$ cat src/rtl/mc_pkg.sv
// Shared types and encodings for the multi-cycle MIPS main controller.
package mc_pkg;

  typedef enum logic [3:0] {
    StReset    = 4'd0,
    StFetch    = 4'd1,
    StDecode   = 4'd2,
    StMemAddr  = 4'd3,
    StMemRead  = 4'd4,
    StMemWb    = 4'd5,
    StMemWrite = 4'd6,
    StRExec    = 4'd7,
    StRWb      = 4'd8,
    StIExec    = 4'd9,
    StIWb      = 4'd10,
    StBranch   = 4'd11,
    StJump     = 4'd12,
    StHalt     = 4'd13
  } state_t;

  localparam logic [5:0] OP_RTYPE = 6'b000000;
  localparam logic [5:0] OP_LW    = 6'b100011;
  localparam logic [5:0] OP_SW    = 6'b101011;
  localparam logic [5:0] OP_ADDI  = 6'b001000;
  localparam logic [5:0] OP_BEQ   = 6'b000100;
  localparam logic [5:0] OP_J     = 6'b000010;

  localparam logic [1:0] ALU_ADD   = 2'b00;
  localparam logic [1:0] ALU_SUB   = 2'b01;
  localparam logic [1:0] ALU_FUNCT = 2'b10;

  localparam logic [1:0] SRCB_B       = 2'b00;
  localparam logic [1:0] SRCB_FOUR    = 2'b01;
  localparam logic [1:0] SRCB_IMM     = 2'b10;
  localparam logic [1:0] SRCB_IMM_SH2 = 2'b11;

  localparam logic [1:0] PC_SRC_ALU    = 2'b00;
  localparam logic [1:0] PC_SRC_ALUOUT = 2'b01;
  localparam logic [1:0] PC_SRC_JUMP   = 2'b10;

  typedef struct packed {
    logic       pc_write;
    logic       pc_write_cond;
    logic       ir_write;
    logic       i_or_d;
    logic       mem_read;
    logic       mem_write;
    logic       reg_dst;
    logic       reg_write;
    logic       mem_to_reg;
    logic       alu_src_a;
    logic [1:0] alu_src_b;
    logic [1:0] alu_op;
    logic [1:0] pc_source;
  } ctrl_t;

  function automatic logic is_mem_state(state_t s);
    return (s == StFetch) || (s == StMemRead) || (s == StMemWrite);
  endfunction

endpackage

$ cat src/rtl/multicycle_decode.sv
// Combinational map from controller state (plus mem_ready in FETCH) to datapath strobes.
module multicycle_decode
  import mc_pkg::*;
(
  input  state_t state,
  input  logic   mem_ready,
  output ctrl_t  ctrl
);

  always_comb begin
    ctrl = '0;
    unique case (state)
      StFetch: begin
        ctrl.mem_read  = 1'b1;
        ctrl.alu_src_b = SRCB_FOUR;
        ctrl.alu_op    = ALU_ADD;
        ctrl.pc_source = PC_SRC_ALU;
        // IR and PC load only once the fetch data is actually there.
        ctrl.ir_write  = mem_ready;
        ctrl.pc_write  = mem_ready;
      end
      StDecode: begin
        ctrl.alu_src_b = SRCB_IMM_SH2;
        ctrl.alu_op    = ALU_ADD;
      end
      StMemAddr: begin
        ctrl.alu_src_a = 1'b1;
        ctrl.alu_src_b = SRCB_IMM;
      end
      StMemRead: begin
        ctrl.mem_read = 1'b1;
        ctrl.i_or_d   = 1'b1;
      end
      StMemWb: begin
        ctrl.reg_write  = 1'b1;
        ctrl.mem_to_reg = 1'b1;
      end
      StMemWrite: begin
        ctrl.mem_write = 1'b1;
        ctrl.i_or_d    = 1'b1;
      end
      StRExec: begin
        ctrl.alu_src_a = 1'b1;
        ctrl.alu_src_b = SRCB_B;
        ctrl.alu_op    = ALU_FUNCT;
      end
      StRWb: begin
        ctrl.reg_write = 1'b1;
        ctrl.reg_dst   = 1'b1;
      end
      StIExec: begin
        ctrl.alu_src_a = 1'b1;
        ctrl.alu_src_b = SRCB_IMM;
        ctrl.alu_op    = ALU_ADD;
      end
      StIWb: begin
        ctrl.reg_write = 1'b1;
      end
      StBranch: begin
        ctrl.alu_src_a     = 1'b1;
        ctrl.alu_src_b     = SRCB_B;
        ctrl.alu_op        = ALU_SUB;
        ctrl.pc_write_cond = 1'b1;
        ctrl.pc_source     = PC_SRC_ALUOUT;
      end
      StJump: begin
        ctrl.pc_write  = 1'b1;
        ctrl.pc_source = PC_SRC_JUMP;
      end
      default: ;
    endcase
  end

endmodule

$ cat src/rtl/multicycle_control.sv
// Multi-cycle MIPS main controller: state register, next-state logic and memory wait timeout.
module multicycle_control
  import mc_pkg::*;
#(
  parameter int unsigned MEM_TIMEOUT = 16
) (
  input  logic       clk,
  input  logic       rst_n,
  input  logic [5:0] opcode,
  input  logic       mem_ready,
  output logic       pc_write,
  output logic       pc_write_cond,
  output logic       ir_write,
  output logic       i_or_d,
  output logic       mem_read,
  output logic       mem_write,
  output logic       reg_dst,
  output logic       reg_write,
  output logic       mem_to_reg,
  output logic       alu_src_a,
  output logic [1:0] alu_src_b,
  output logic [1:0] alu_op,
  output logic [1:0] pc_source,
  output logic       illegal,
  output logic       mem_error,
  output logic [3:0] state
);

  localparam int unsigned WaitW = (MEM_TIMEOUT > 0) ? $clog2(MEM_TIMEOUT + 1) : 1;

  state_t           state_q, state_d;
  logic [WaitW-1:0] wait_q, wait_d;
  logic             is_store_q, is_store_d;
  logic             mem_error_q, mem_error_d;
  logic             wait_hit, timeout, illegal_c;
  ctrl_t            ctrl;

  assign wait_hit = (MEM_TIMEOUT != 0) && !mem_ready &&
                    (wait_q == WaitW'(MEM_TIMEOUT - 1));

  always_comb begin
    state_d    = state_q;
    is_store_d = is_store_q;
    timeout    = 1'b0;
    illegal_c  = 1'b0;
    unique case (state_q)
      StReset: state_d = StFetch;
      StFetch: begin
        if (mem_ready)     state_d = StDecode;
        else if (wait_hit) timeout = 1'b1;
      end
      StDecode: begin
        // lw/sw choice is captured here so later opcode changes cannot redirect MEM_ADDR.
        is_store_d = (opcode == OP_SW);
        case (opcode)
          OP_RTYPE:     state_d = StRExec;
          OP_LW, OP_SW: state_d = StMemAddr;
          OP_ADDI:      state_d = StIExec;
          OP_BEQ:       state_d = StBranch;
          OP_J:         state_d = StJump;
          default: begin
            state_d   = StFetch;
            illegal_c = 1'b1;
          end
        endcase
      end
      StMemAddr: state_d = is_store_q ? StMemWrite : StMemRead;
      StMemRead: begin
        if (mem_ready)     state_d = StMemWb;
        else if (wait_hit) timeout = 1'b1;
      end
      StMemWrite: begin
        if (mem_ready)     state_d = StFetch;
        else if (wait_hit) timeout = 1'b1;
      end
      StRExec:  state_d = StRWb;
      StIExec:  state_d = StIWb;
      StMemWb, StRWb, StIWb, StBranch, StJump: state_d = StFetch;
      StHalt:   state_d = StHalt;
      default:  state_d = StReset;
    endcase
    if (timeout) state_d = StHalt;
  end

  always_comb begin
    mem_error_d = mem_error_q | timeout;
    if (state_d != state_q) begin
      wait_d = '0;
    end else if (is_mem_state(state_q) && !mem_ready && (wait_q != '1)) begin
      wait_d = wait_q + 1'b1;
    end else begin
      wait_d = wait_q;
    end
  end

  always_ff @(posedge clk or negedge rst_n) begin
    if (!rst_n) begin
      state_q     <= StReset;
      wait_q      <= '0;
      is_store_q  <= 1'b0;
      mem_error_q <= 1'b0;
    end else begin
      state_q     <= state_d;
      wait_q      <= wait_d;
      is_store_q  <= is_store_d;
      mem_error_q <= mem_error_d;
    end
  end

  multicycle_decode u_decode (
    .state     (state_q),
    .mem_ready (mem_ready),
    .ctrl      (ctrl)
  );

  assign pc_write      = ctrl.pc_write;
  assign pc_write_cond = ctrl.pc_write_cond;
  assign ir_write      = ctrl.ir_write;
  assign i_or_d        = ctrl.i_or_d;
  assign mem_read      = ctrl.mem_read;
  assign mem_write     = ctrl.mem_write;
  assign reg_dst       = ctrl.reg_dst;
  assign reg_write     = ctrl.reg_write;
  assign mem_to_reg    = ctrl.mem_to_reg;
  assign alu_src_a     = ctrl.alu_src_a;
  assign alu_src_b     = ctrl.alu_src_b;
  assign alu_op        = ctrl.alu_op;
  assign pc_source     = ctrl.pc_source;
  assign illegal       = illegal_c;
  assign mem_error     = mem_error_q;
  assign state         = state_q;

endmodule

$ cat config.mk
export PLATFORM = asap7
export DESIGN_NAME = multicycle_control
export DESIGN_NICKNAME = d
export VERILOG_FILES = /design/src/rtl/mc_pkg.sv /design/src/rtl/multicycle_decode.sv /design/src/rtl/multicycle_control.sv
export SDC_FILE = /design/constraint.sdc
export NUM_CORES = 1
export LEC_CHECK = 0
export BUFFER_PORTS_ARGS = -buffer_cell BUFx2_ASAP7_75t_R
export CORE_MARGIN = 1.2
export CORE_UTILIZATION = 30
export CORNER = TC
export CTS_CLUSTER_DIAMETER = 15
export CTS_CLUSTER_SIZE = 20
export DETAILED_ROUTE_END_ITERATION = 8
export GPL_ROUTABILITY_DRIVEN = 1
export PLACE_DENSITY = 0.51
export RECOVER_POWER = 50
export SLEW_MARGIN = 30
export SYNTH_ARGS = -nofsm -noshare
export SYNTH_HDL_FRONTEND = slang
export SYNTH_SLANG_ARGS = --single-unit
$ cat constraint.sdc
# times in ps, capacitances in fF
create_clock -name clk -period 340 [get_ports clk]
set_clock_uncertainty 15 [all_clocks]
set_input_delay 0 -clock clk [delete_from_list [all_inputs] [get_ports clk]]
set_output_delay 0 -clock clk [all_outputs]
set_load 3 [all_outputs]
$ cat asap7_excerpts/config.mk
# From asap7/config.mk (excerpt)
# The design's config.mk overrides what is set with ?=.
export DONT_USE_CELLS          = *x1p*_ASAP7* *xp*_ASAP7*
export DONT_USE_CELLS          += SDF* ICG*
export MIN_ROUTING_LAYER       ?= M2
export MIN_CLK_ROUTING_LAYER   ?= M4
export MAX_ROUTING_LAYER       ?= M7
$ cat asap7_excerpts/tech.lef
# From asap7/lef/asap7_tech_1x_201209.lef (excerpt)
LAYER M1
  TYPE ROUTING ;
  DIRECTION VERTICAL ;
  PITCH 0.036 ;
  WIDTH 0.018 ;
END M1
LAYER M2
  TYPE ROUTING ;
  DIRECTION HORIZONTAL ;
  WIDTH 0.018 ;
  PITCH 0.045 0.036 ;
END M2
LAYER M3
  TYPE ROUTING ;
  DIRECTION VERTICAL ;
  PITCH 0.036 ;
  WIDTH 0.018 ;
END M3
LAYER M4
  TYPE ROUTING ;
  DIRECTION HORIZONTAL ;
  PITCH 0.048 ;
  WIDTH 0.024 ;
END M4
LAYER M5
  TYPE ROUTING ;
  DIRECTION VERTICAL ;
  PITCH 0.048 ;
  WIDTH 0.024 ;
END M5
LAYER M6
  TYPE ROUTING ;
  DIRECTION HORIZONTAL ;
  PITCH 0.064 ;
  WIDTH 0.032 ;
END M6
LAYER M7
  TYPE ROUTING ;
  DIRECTION VERTICAL ;
  PITCH 0.064 ;
  WIDTH 0.032 ;
  TYPE ROUTING ;
  DIRECTION VERTICAL ;
END M7
# From asap7/lef/asap7sc7p5t_28_R_1x_220121a.lef (excerpt)
SITE asap7sc7p5t
  CLASS CORE ;
  SIZE 0.054 BY 0.270 ;
END asap7sc7p5t
$ cat asap7_excerpts/setRC.tcl
# From asap7/setRC.tcl (excerpt)
# kohm/um and fF/um, for estimates until the routed wires are extracted.
set_layer_rc -layer M2 -resistance 4.62311E-02 -capacitance 1.84542E-01
set_layer_rc -layer M3 -resistance 3.63251E-02 -capacitance 1.53955E-01
set_layer_rc -layer M4 -resistance 2.03083E-02 -capacitance 1.89434E-01
set_layer_rc -layer M5 -resistance 1.93005E-02 -capacitance 1.71593E-01
set_layer_rc -layer M6 -resistance 1.18619E-02 -capacitance 1.76146E-01
set_layer_rc -layer M7 -resistance 1.25311E-02 -capacitance 1.47030E-01
set_wire_rc -signal -resistance 3.23151E-02 -capacitance 1.73323E-01
set_wire_rc -clock -resistance 5.13971E-02 -capacitance 1.44549E-01
$ cat asap7_excerpts/cells.lib
/* Parts of the Liberty data used for synthesis and timing (excerpt, values as in the source).
   Cells: for some kinds of gate, the type with the most instances after synthesis. Some cells of
   the worst setup path after synthesis are included. Some of that path's arcs have their delay
   table, with only the index points near the path's slews and loads. All files have the units and
   conditions of the first. Other cells, attributes and tables are omitted. */
/* asap7/lib/NLDM/asap7sc7p5t_AO_RVT_TT_nldm_211120.lib.gz */
library (asap7sc7p5t_AO_RVT_TT_nldm_211120) {
  delay_model : table_lookup;
  capacitive_load_unit (1,ff);
  leakage_power_unit : "1pW";
  time_unit : "1ps";
  voltage_unit : "1V";
  nom_temperature : 25;
  nom_voltage : 0.7;
  operating_conditions (PVT_0P7V_25C) {
    process : 1;
    temperature : 25;
    voltage : 0.7;
  }
  lu_table_template (delay_template_7x7_x1) {
    variable_1 : input_net_transition;
    variable_2 : total_output_net_capacitance;
  }
  cell (AOI211x1_ASAP7_75t_R) {
    area : 0.17496;
    pin (Y) {
      direction : output;
      function : "(!A1 * !B * !C) + (!A2 * !B * !C)";
      max_capacitance : 46.08;
      timing () {
        related_pin : "A2";
        timing_sense : negative_unate;
        timing_type : combinational;
        cell_fall (delay_template_7x7_x1) {
          index_1 ("10, 20");
          index_2 ("0.72, 1.44, 2.88");
          values ( \
            "16.3811, 20.6297, 28.9657", \
            "19.4833, 23.7347, 32.1728" \
          );
        }
      }
    }
    pin (A1) {
      direction : input;
      capacitance : 0.821352;
      rise_capacitance : 0.813361;
      fall_capacitance : 0.821352;
    }
    pin (A2) {
      direction : input;
      capacitance : 0.905058;
      rise_capacitance : 0.889274;
      fall_capacitance : 0.905058;
    }
    pin (B) {
      direction : input;
      capacitance : 0.880672;
      rise_capacitance : 0.866963;
      fall_capacitance : 0.880672;
    }
    pin (C) {
      direction : input;
      capacitance : 0.96419;
      rise_capacitance : 0.96419;
      fall_capacitance : 0.96351;
    }
  }
}
/* asap7/lib/NLDM/asap7sc7p5t_INVBUF_RVT_TT_nldm_220122.lib.gz */
library (asap7sc7p5t_INVBUF_RVT_TT_nldm_211120) {
  cell (INVx1_ASAP7_75t_R) {
    area : 0.04374;
    leakage_power () {
      value : 51.1588;
    }
    pin (Y) {
      direction : output;
      function : "!A";
      max_capacitance : 46.08;
    }
    pin (A) {
      direction : input;
      capacitance : 0.619928;
      rise_capacitance : 0.619928;
      fall_capacitance : 0.619647;
    }
  }
}
/* asap7/lib/NLDM/asap7sc7p5t_OA_RVT_TT_nldm_211120.lib.gz */
library (asap7sc7p5t_OA_RVT_TT_nldm_211120) {
  lu_table_template (delay_template_7x7_x1) {
    variable_1 : input_net_transition;
    variable_2 : total_output_net_capacitance;
  }
  cell (OA211x2_ASAP7_75t_R) {
    area : 0.11664;
    pin (Y) {
      direction : output;
      function : "(A1 * B * C) + (A2 * B * C)";
      max_capacitance : 92.16;
      timing () {
        related_pin : "A1";
        timing_sense : positive_unate;
        timing_type : combinational;
        cell_rise (delay_template_7x7_x1) {
          index_1 ("10, 20");
          index_2 ("1.44, 2.88, 5.76");
          values ( \
            "27.4444, 31.5952, 38.5085", \
            "30.5091, 34.6449, 41.5378" \
          );
        }
      }
    }
    pin (A1) {
      direction : input;
      capacitance : 0.488092;
      rise_capacitance : 0.483123;
      fall_capacitance : 0.488092;
    }
    pin (A2) {
      direction : input;
      capacitance : 0.516908;
      rise_capacitance : 0.516651;
      fall_capacitance : 0.516908;
    }
    pin (B) {
      direction : input;
      capacitance : 0.393812;
      rise_capacitance : 0.393812;
      fall_capacitance : 0.387549;
    }
    pin (C) {
      direction : input;
      capacitance : 0.404454;
      rise_capacitance : 0.404454;
      fall_capacitance : 0.395856;
    }
  }
}
/* asap7/lib/NLDM/asap7sc7p5t_SEQ_RVT_TT_nldm_220123.lib */
library (asap7sc7p5t_SEQ_RVT_TT_nldm_220123) {
  lu_table_template (delay_template_7x7) {
    variable_1 : input_net_transition;
    variable_2 : total_output_net_capacitance;
  }
  cell (DFFASRHQNx1_ASAP7_75t_R) {
    area : 0.37908;
    leakage_power () {
      value : 288.555;
    }
    pin (QN) {
      direction : output;
      function : "IQN";
      max_capacitance : 46.08;
      timing () {
        related_pin : "CLK";
        timing_sense : non_unate;
        timing_type : rising_edge;
        cell_fall (delay_template_7x7) {
          index_1 ("5, 10");
          index_2 ("1.44, 2.88, 5.76");
          values ( \
            "58.133, 67.2161, 80.6453", \
            "59.8579, 68.9454, 82.3745" \
          );
        }
      }
    }
    pin (CLK) {
      direction : input;
      capacitance : 0.462899;
      rise_capacitance : 0.462899;
      fall_capacitance : 0.461096;
    }
    pin (D) {
      direction : input;
      capacitance : 0.561679;
      rise_capacitance : 0.561679;
      fall_capacitance : 0.558755;
    }
    pin (RESETN) {
      direction : input;
      capacitance : 0.73979;
      rise_capacitance : 0.73979;
      fall_capacitance : 0.737324;
    }
    pin (SETN) {
      direction : input;
      capacitance : 1.07945;
      rise_capacitance : 1.07724;
      fall_capacitance : 1.07945;
    }
    ff (IQN,IQNN) {
      clear : "!SETN";
      clocked_on : "CLK";
      next_state : "!D";
      preset : "!RESETN";
    }
  }
}
/* asap7/lib/NLDM/asap7sc7p5t_SIMPLE_RVT_TT_nldm_211120.lib.gz */
library (asap7sc7p5t_SIMPLE_RVT_TT_nldm_211120) {
  lu_table_template (delay_template_7x7_x1) {
    variable_1 : input_net_transition;
    variable_2 : total_output_net_capacitance;
  }
  cell (AND2x2_ASAP7_75t_R) {
    area : 0.08748;
    leakage_power () {
      value : 149.786;
    }
    pin (Y) {
      direction : output;
      function : "(A * B)";
      max_capacitance : 92.16;
      timing () {
        related_pin : "A";
        timing_sense : positive_unate;
        timing_type : combinational;
        cell_rise (delay_template_7x7_x1) {
          index_1 ("20, 40");
          index_2 ("1.44, 2.88");
          values ( \
            "23.1758, 26.7769", \
            "27.0086, 30.6699" \
          );
        }
      }
    }
    pin (A) {
      direction : input;
      capacitance : 0.483326;
      rise_capacitance : 0.483326;
      fall_capacitance : 0.470103;
    }
    pin (B) {
      direction : input;
      capacitance : 0.526322;
      rise_capacitance : 0.526025;
      fall_capacitance : 0.526322;
    }
  }
  cell (NAND2x1_ASAP7_75t_R) {
    area : 0.08748;
    leakage_power () {
      value : 91.2355;
    }
    pin (Y) {
      direction : output;
      function : "(!A) + (!B)";
      max_capacitance : 46.08;
    }
    pin (A) {
      direction : input;
      capacitance : 0.990183;
      rise_capacitance : 0.990183;
      fall_capacitance : 0.953971;
    }
    pin (B) {
      direction : input;
      capacitance : 0.990331;
      rise_capacitance : 0.988843;
      fall_capacitance : 0.990331;
    }
  }
  cell (OR2x2_ASAP7_75t_R) {
    area : 0.08748;
    leakage_power () {
      value : 150.186;
    }
    pin (Y) {
      direction : output;
      function : "(A) + (B)";
      max_capacitance : 92.16;
    }
    pin (A) {
      direction : input;
      capacitance : 0.506717;
      rise_capacitance : 0.495458;
      fall_capacitance : 0.506717;
    }
    pin (B) {
      direction : input;
      capacitance : 0.520764;
      rise_capacitance : 0.520764;
      fall_capacitance : 0.519559;
    }
  }
}
# Cells and area after synthesis, for the excerpt's cell types
# synth_cells_by_type
cell_type	n	total_area_um2
AND2x2	14	1.225
INVx1	12	0.525
DFFASRHQNx1	11	4.170
OR2x2	8	0.700
NAND2x1	7	0.612
OA211x2	6	0.700
AOI211x1	3	0.525
other types (29)	64	6.926
total	125	15.382

# Slew, load and delay along the worst setup path after synthesis
# Ideal clock, no wire load.
# synth_path_start
path_kind	reg-to-reg
launch_clock_arrival_ps	0.0
# synth_arcs
cell_type	pins	edges	input_slew_ps	fanout	load_cap_fF	cell_delay_ps	t_out_ps
DFFASRHQNx1	CLK->QN	rise->fall	0.0	4	3.44	68.1	68.1
INVx3	A->Y	fall->rise	41.7	8	6.96	25.5	93.6
AND2x2	A->Y	rise->rise	30.1	4	2.69	28.3	121.9
OA211x2	A1->Y	rise->rise	18.0	1	1.20	29.2	151.1
BUFx6f	A->Y	rise->rise	13.3	7	5.57	19.8	170.9
AOI211x1	A2->Y	rise->fall	12.5	2	1.01	18.9	189.7
OA211x2	B->Y	fall->fall	26.2	1	1.02	41.3	231.1
AO31x2	A3->Y	fall->fall	14.1	5	2.52	25.1	256.1
OA211x2	C->Y	fall->fall	12.8	1	0.56	37.1	293.2
# synth_path_end
t_arrival_ps	293.2
t_required_ps	316.5
slack_ps	23.2

==> impl_metrics.env <==
export IMPL_p_leak_nw=16.7
export IMPL_fp_dieH_um=9.56
export IMPL_grt_setup_unrepaired="no"
export IMPL_clockBufferDepth=2
export IMPL_ctsResizeCount=0
export IMPL_slew_limit_headroom_pct=82.1
export IMPL_syn_cell_area_um2=15.4
export IMPL_final_cells=229
export IMPL_worst_pin_slew_ps=57.4
export IMPL_wl_m3_um=152
export IMPL_ys_flop_type="DFFASRHQNx1"
export IMPL_area_growth_pct=32.6
export IMPL_grt_max_degree=20
export IMPL_htreeDepth=1
export IMPL_antenna_cells=0
export IMPL_ir_drop_mv=3.49
export IMPL_post_drt_wl_per_cell_um=1.47
export IMPL_critPathLaunchType="flip-flop"
export IMPL_finish_utilization_pct=42.7
export IMPL_port_buffers=30
export IMPL_power_mw=0.330
export IMPL_die_area_um2=91.4
export IMPL_cp_required_ps=347
export IMPL_wirelength_m2_um=136
export IMPL_crit_chain="BUFx3 > NAND2x2 > OR4x1 > OA22x2 > AOI221x1 > OA211x2 > AO31x2 > OA211x2"
export IMPL_maxCapViolCount=0
export IMPL_critical_path_top_delay_family="compound AO/OA/AOI/OAI gates"
export IMPL_cp_max_fo=10
export IMPL_overflow=0
export IMPL_cp_arrival_ps=336
export IMPL_core_area_um2=47.7
export IMPL_cts_tree="done"
export IMPL_grt_usage_pct=4.56
export IMPL_dp_worst_setup_slack_ps=16.4
export IMPL_gp_congestion=0.500
export IMPL_ys_seq_elements=11
export IMPL_drt_pass1_iterations=3
export IMPL_netlist_instances=125
export IMPL_insertion_delay_ps=39
export IMPL_slowest_stage="DFFASRHQNx1"
export IMPL_final_cell_mix="BUFx2, INVx1, AND2x2"
export IMPL_via_count=1315
export IMPL_wl_m4_um=29
export IMPL_grt_first_pass_wirelength_um=540
export IMPL_cpMostUsedCell="OA211x2"
export IMPL_period_share_pct=96.6
export IMPL_cts_buffers_inserted=3
export IMPL_synth_seq_area_share_pct=27.1
export IMPL_cts_clk_slew_worst_paths_ps=20
export IMPL_grt_pass1_vias=1218
export IMPL_hold_class="input pin to async pin"
export IMPL_io_pins=31
export IMPL_cp_num_buf_inv=1
export IMPL_start_util_pct=32.2
export IMPL_powerDensity_nw_per_um2=16200
export IMPL_nets=189
export IMPL_fmax_mhz=3040
export IMPL_ant_nets=0
export IMPL_layout_drive_gt1_share_pct=52.5
export IMPL_reg2reg_slack_ps=11
export IMPL_die_w_um=9.56
export IMPL_cpPeakStageDelay_ps=72
export IMPL_clock_root_buffer="BUFx2"
export IMPL_layout_cells_most_common="BUFx2"
export IMPL_endpoint_kind="flip-flop"
export IMPL_dp_cells=215
export IMPL_viasPerCell=5.74
export IMPL_drt_total_wl_um=336
export IMPL_ys_warn_count=1
export IMPL_hold_violations=0
export IMPL_route_detailed_drc=0
export IMPL_synth_cell_types=36
export IMPL_status="completed"
export IMPL_setup_viol=0
export IMPL_num_rows=25
export IMPL_totalNegativeSetupSlack_ps=0
export IMPL_drtIter0Drc=18
export IMPL_crit_type="flip-flop to flip-flop"
export IMPL_postCtsSetupRepairBufs=0
export IMPL_ys_async_sr_fraction_pct=100
export IMPL_fin_crit_ps=329
export IMPL_clkSinkCount=11
export IMPL_hpwl_um=280
export IMPL_layout_setup_ws_ps=11.4
export IMPL_synth_avg_cell_area_um2=0.123
export IMPL_drv_slew=0
flip-flops by register name, summed over array words and instances, names as in the netlist:
register / cells
state: 4
is_store_q: 1
wait_q: 5
mem_error: 1
layout make-up:
class / count / area, um2
multi-input cells: 90 / 9.67
flip-flops and latches: 11 / 4.17
clock buffers: 4 / 0.292
inverters: 15 / 0.671
tie cells: 11 / 0.481
well taps: 50 / 1.46
repair buffers: 48 / 3.66
fillers: 273 / 27.4
kinds of logic after synthesis:
logic type / Yosys count / share of synthesized area (%)
AO/OA/AOI/OAI: 33 / 27.3
XOR/XNOR: 3 / 3.22
adder cells (fa/ha/maj): 1 / 0.853
buffers and inverters: 23 / 9.76
flip-flops: 11 / 27.1
other: 1 / 0.284
AND/OR/NAND/NOR: 53 / 31.5
power by group:
| part | internal (mW) | leakage (nW) | switching [mW] |
|---|---|---|---|
| clock | 0.0119 | 0.273 | 0.0121 |
| combinational | 0.121 | 14.8 | 0.138 |
| sequential | 0.0406 | 1.63 | 0.00627 |
final timing paths:
path | startpoint | to | cells after the start
setup reg to reg | state[3] | wait_q[3] | 8
hold reg to reg | mem_error | mem_error | 2
max in group asynchronous | rst_n | state[2] | 5
setup / recovery | state[3] | wait_q[3] | 8
hold / removal | rst_n | wait_q[4] | 5
min in group clk | mem_ready | state[1] | 4
routing by layer:
metal  up-vias  GRT usage (%)  share of wire [%]
M1         530              -                  -
M2         700           10.1                 40
M3          67           8.78                 45
M4          18           1.83                8.6
M5           0           1.42                5.1
M6           0              0                  0
M7           -              0                  0
synth_stat cells (2+ instances only):
master,count,area share [%]
AOI211x1,3,3.4
OA21x2,5,3.3
NOR2x1,2,1.1
AND2x2,14,8.0
DFFASRHQNx1,11,27
OA211x2,6,4.5
OR4x1,6,4.0
OR3x1,3,1.7
BUFx3,2,1.1
NAND2x1,7,4.0
OAI21x1,5,3.8
BUFx2,4,1.9
OR2x2,8,4.5
INVx1,12,3.4
AND3x1,10,5.7
BUFx6f,2,1.9
AO21x1,6,3.4
tightest hold or removal path, cell delays in order:
cell and delay [ps]:
BUFx2 13, BUFx2 15, BUFx2 16, BUFx2 16, BUFx2 32
what timing repair did:
action,in CTS,in global routing
hold buffers,10,0
setup endpoints to repair,0,0
endpoints found under the hold margin,14,0
metrics by stage:
step / hold WS [ps] / area, um2
after detailed placement: -10.2 / 19.5
after floorplan: -36.2 / 15.8
final: 3.32 / 20.4
after global routing: 4.56 / 20.4
after CTS: 3.37 / 20.5
after global placement: -10.5 / 19.5
Note: power is estimated with default switching activity, not from simulation.
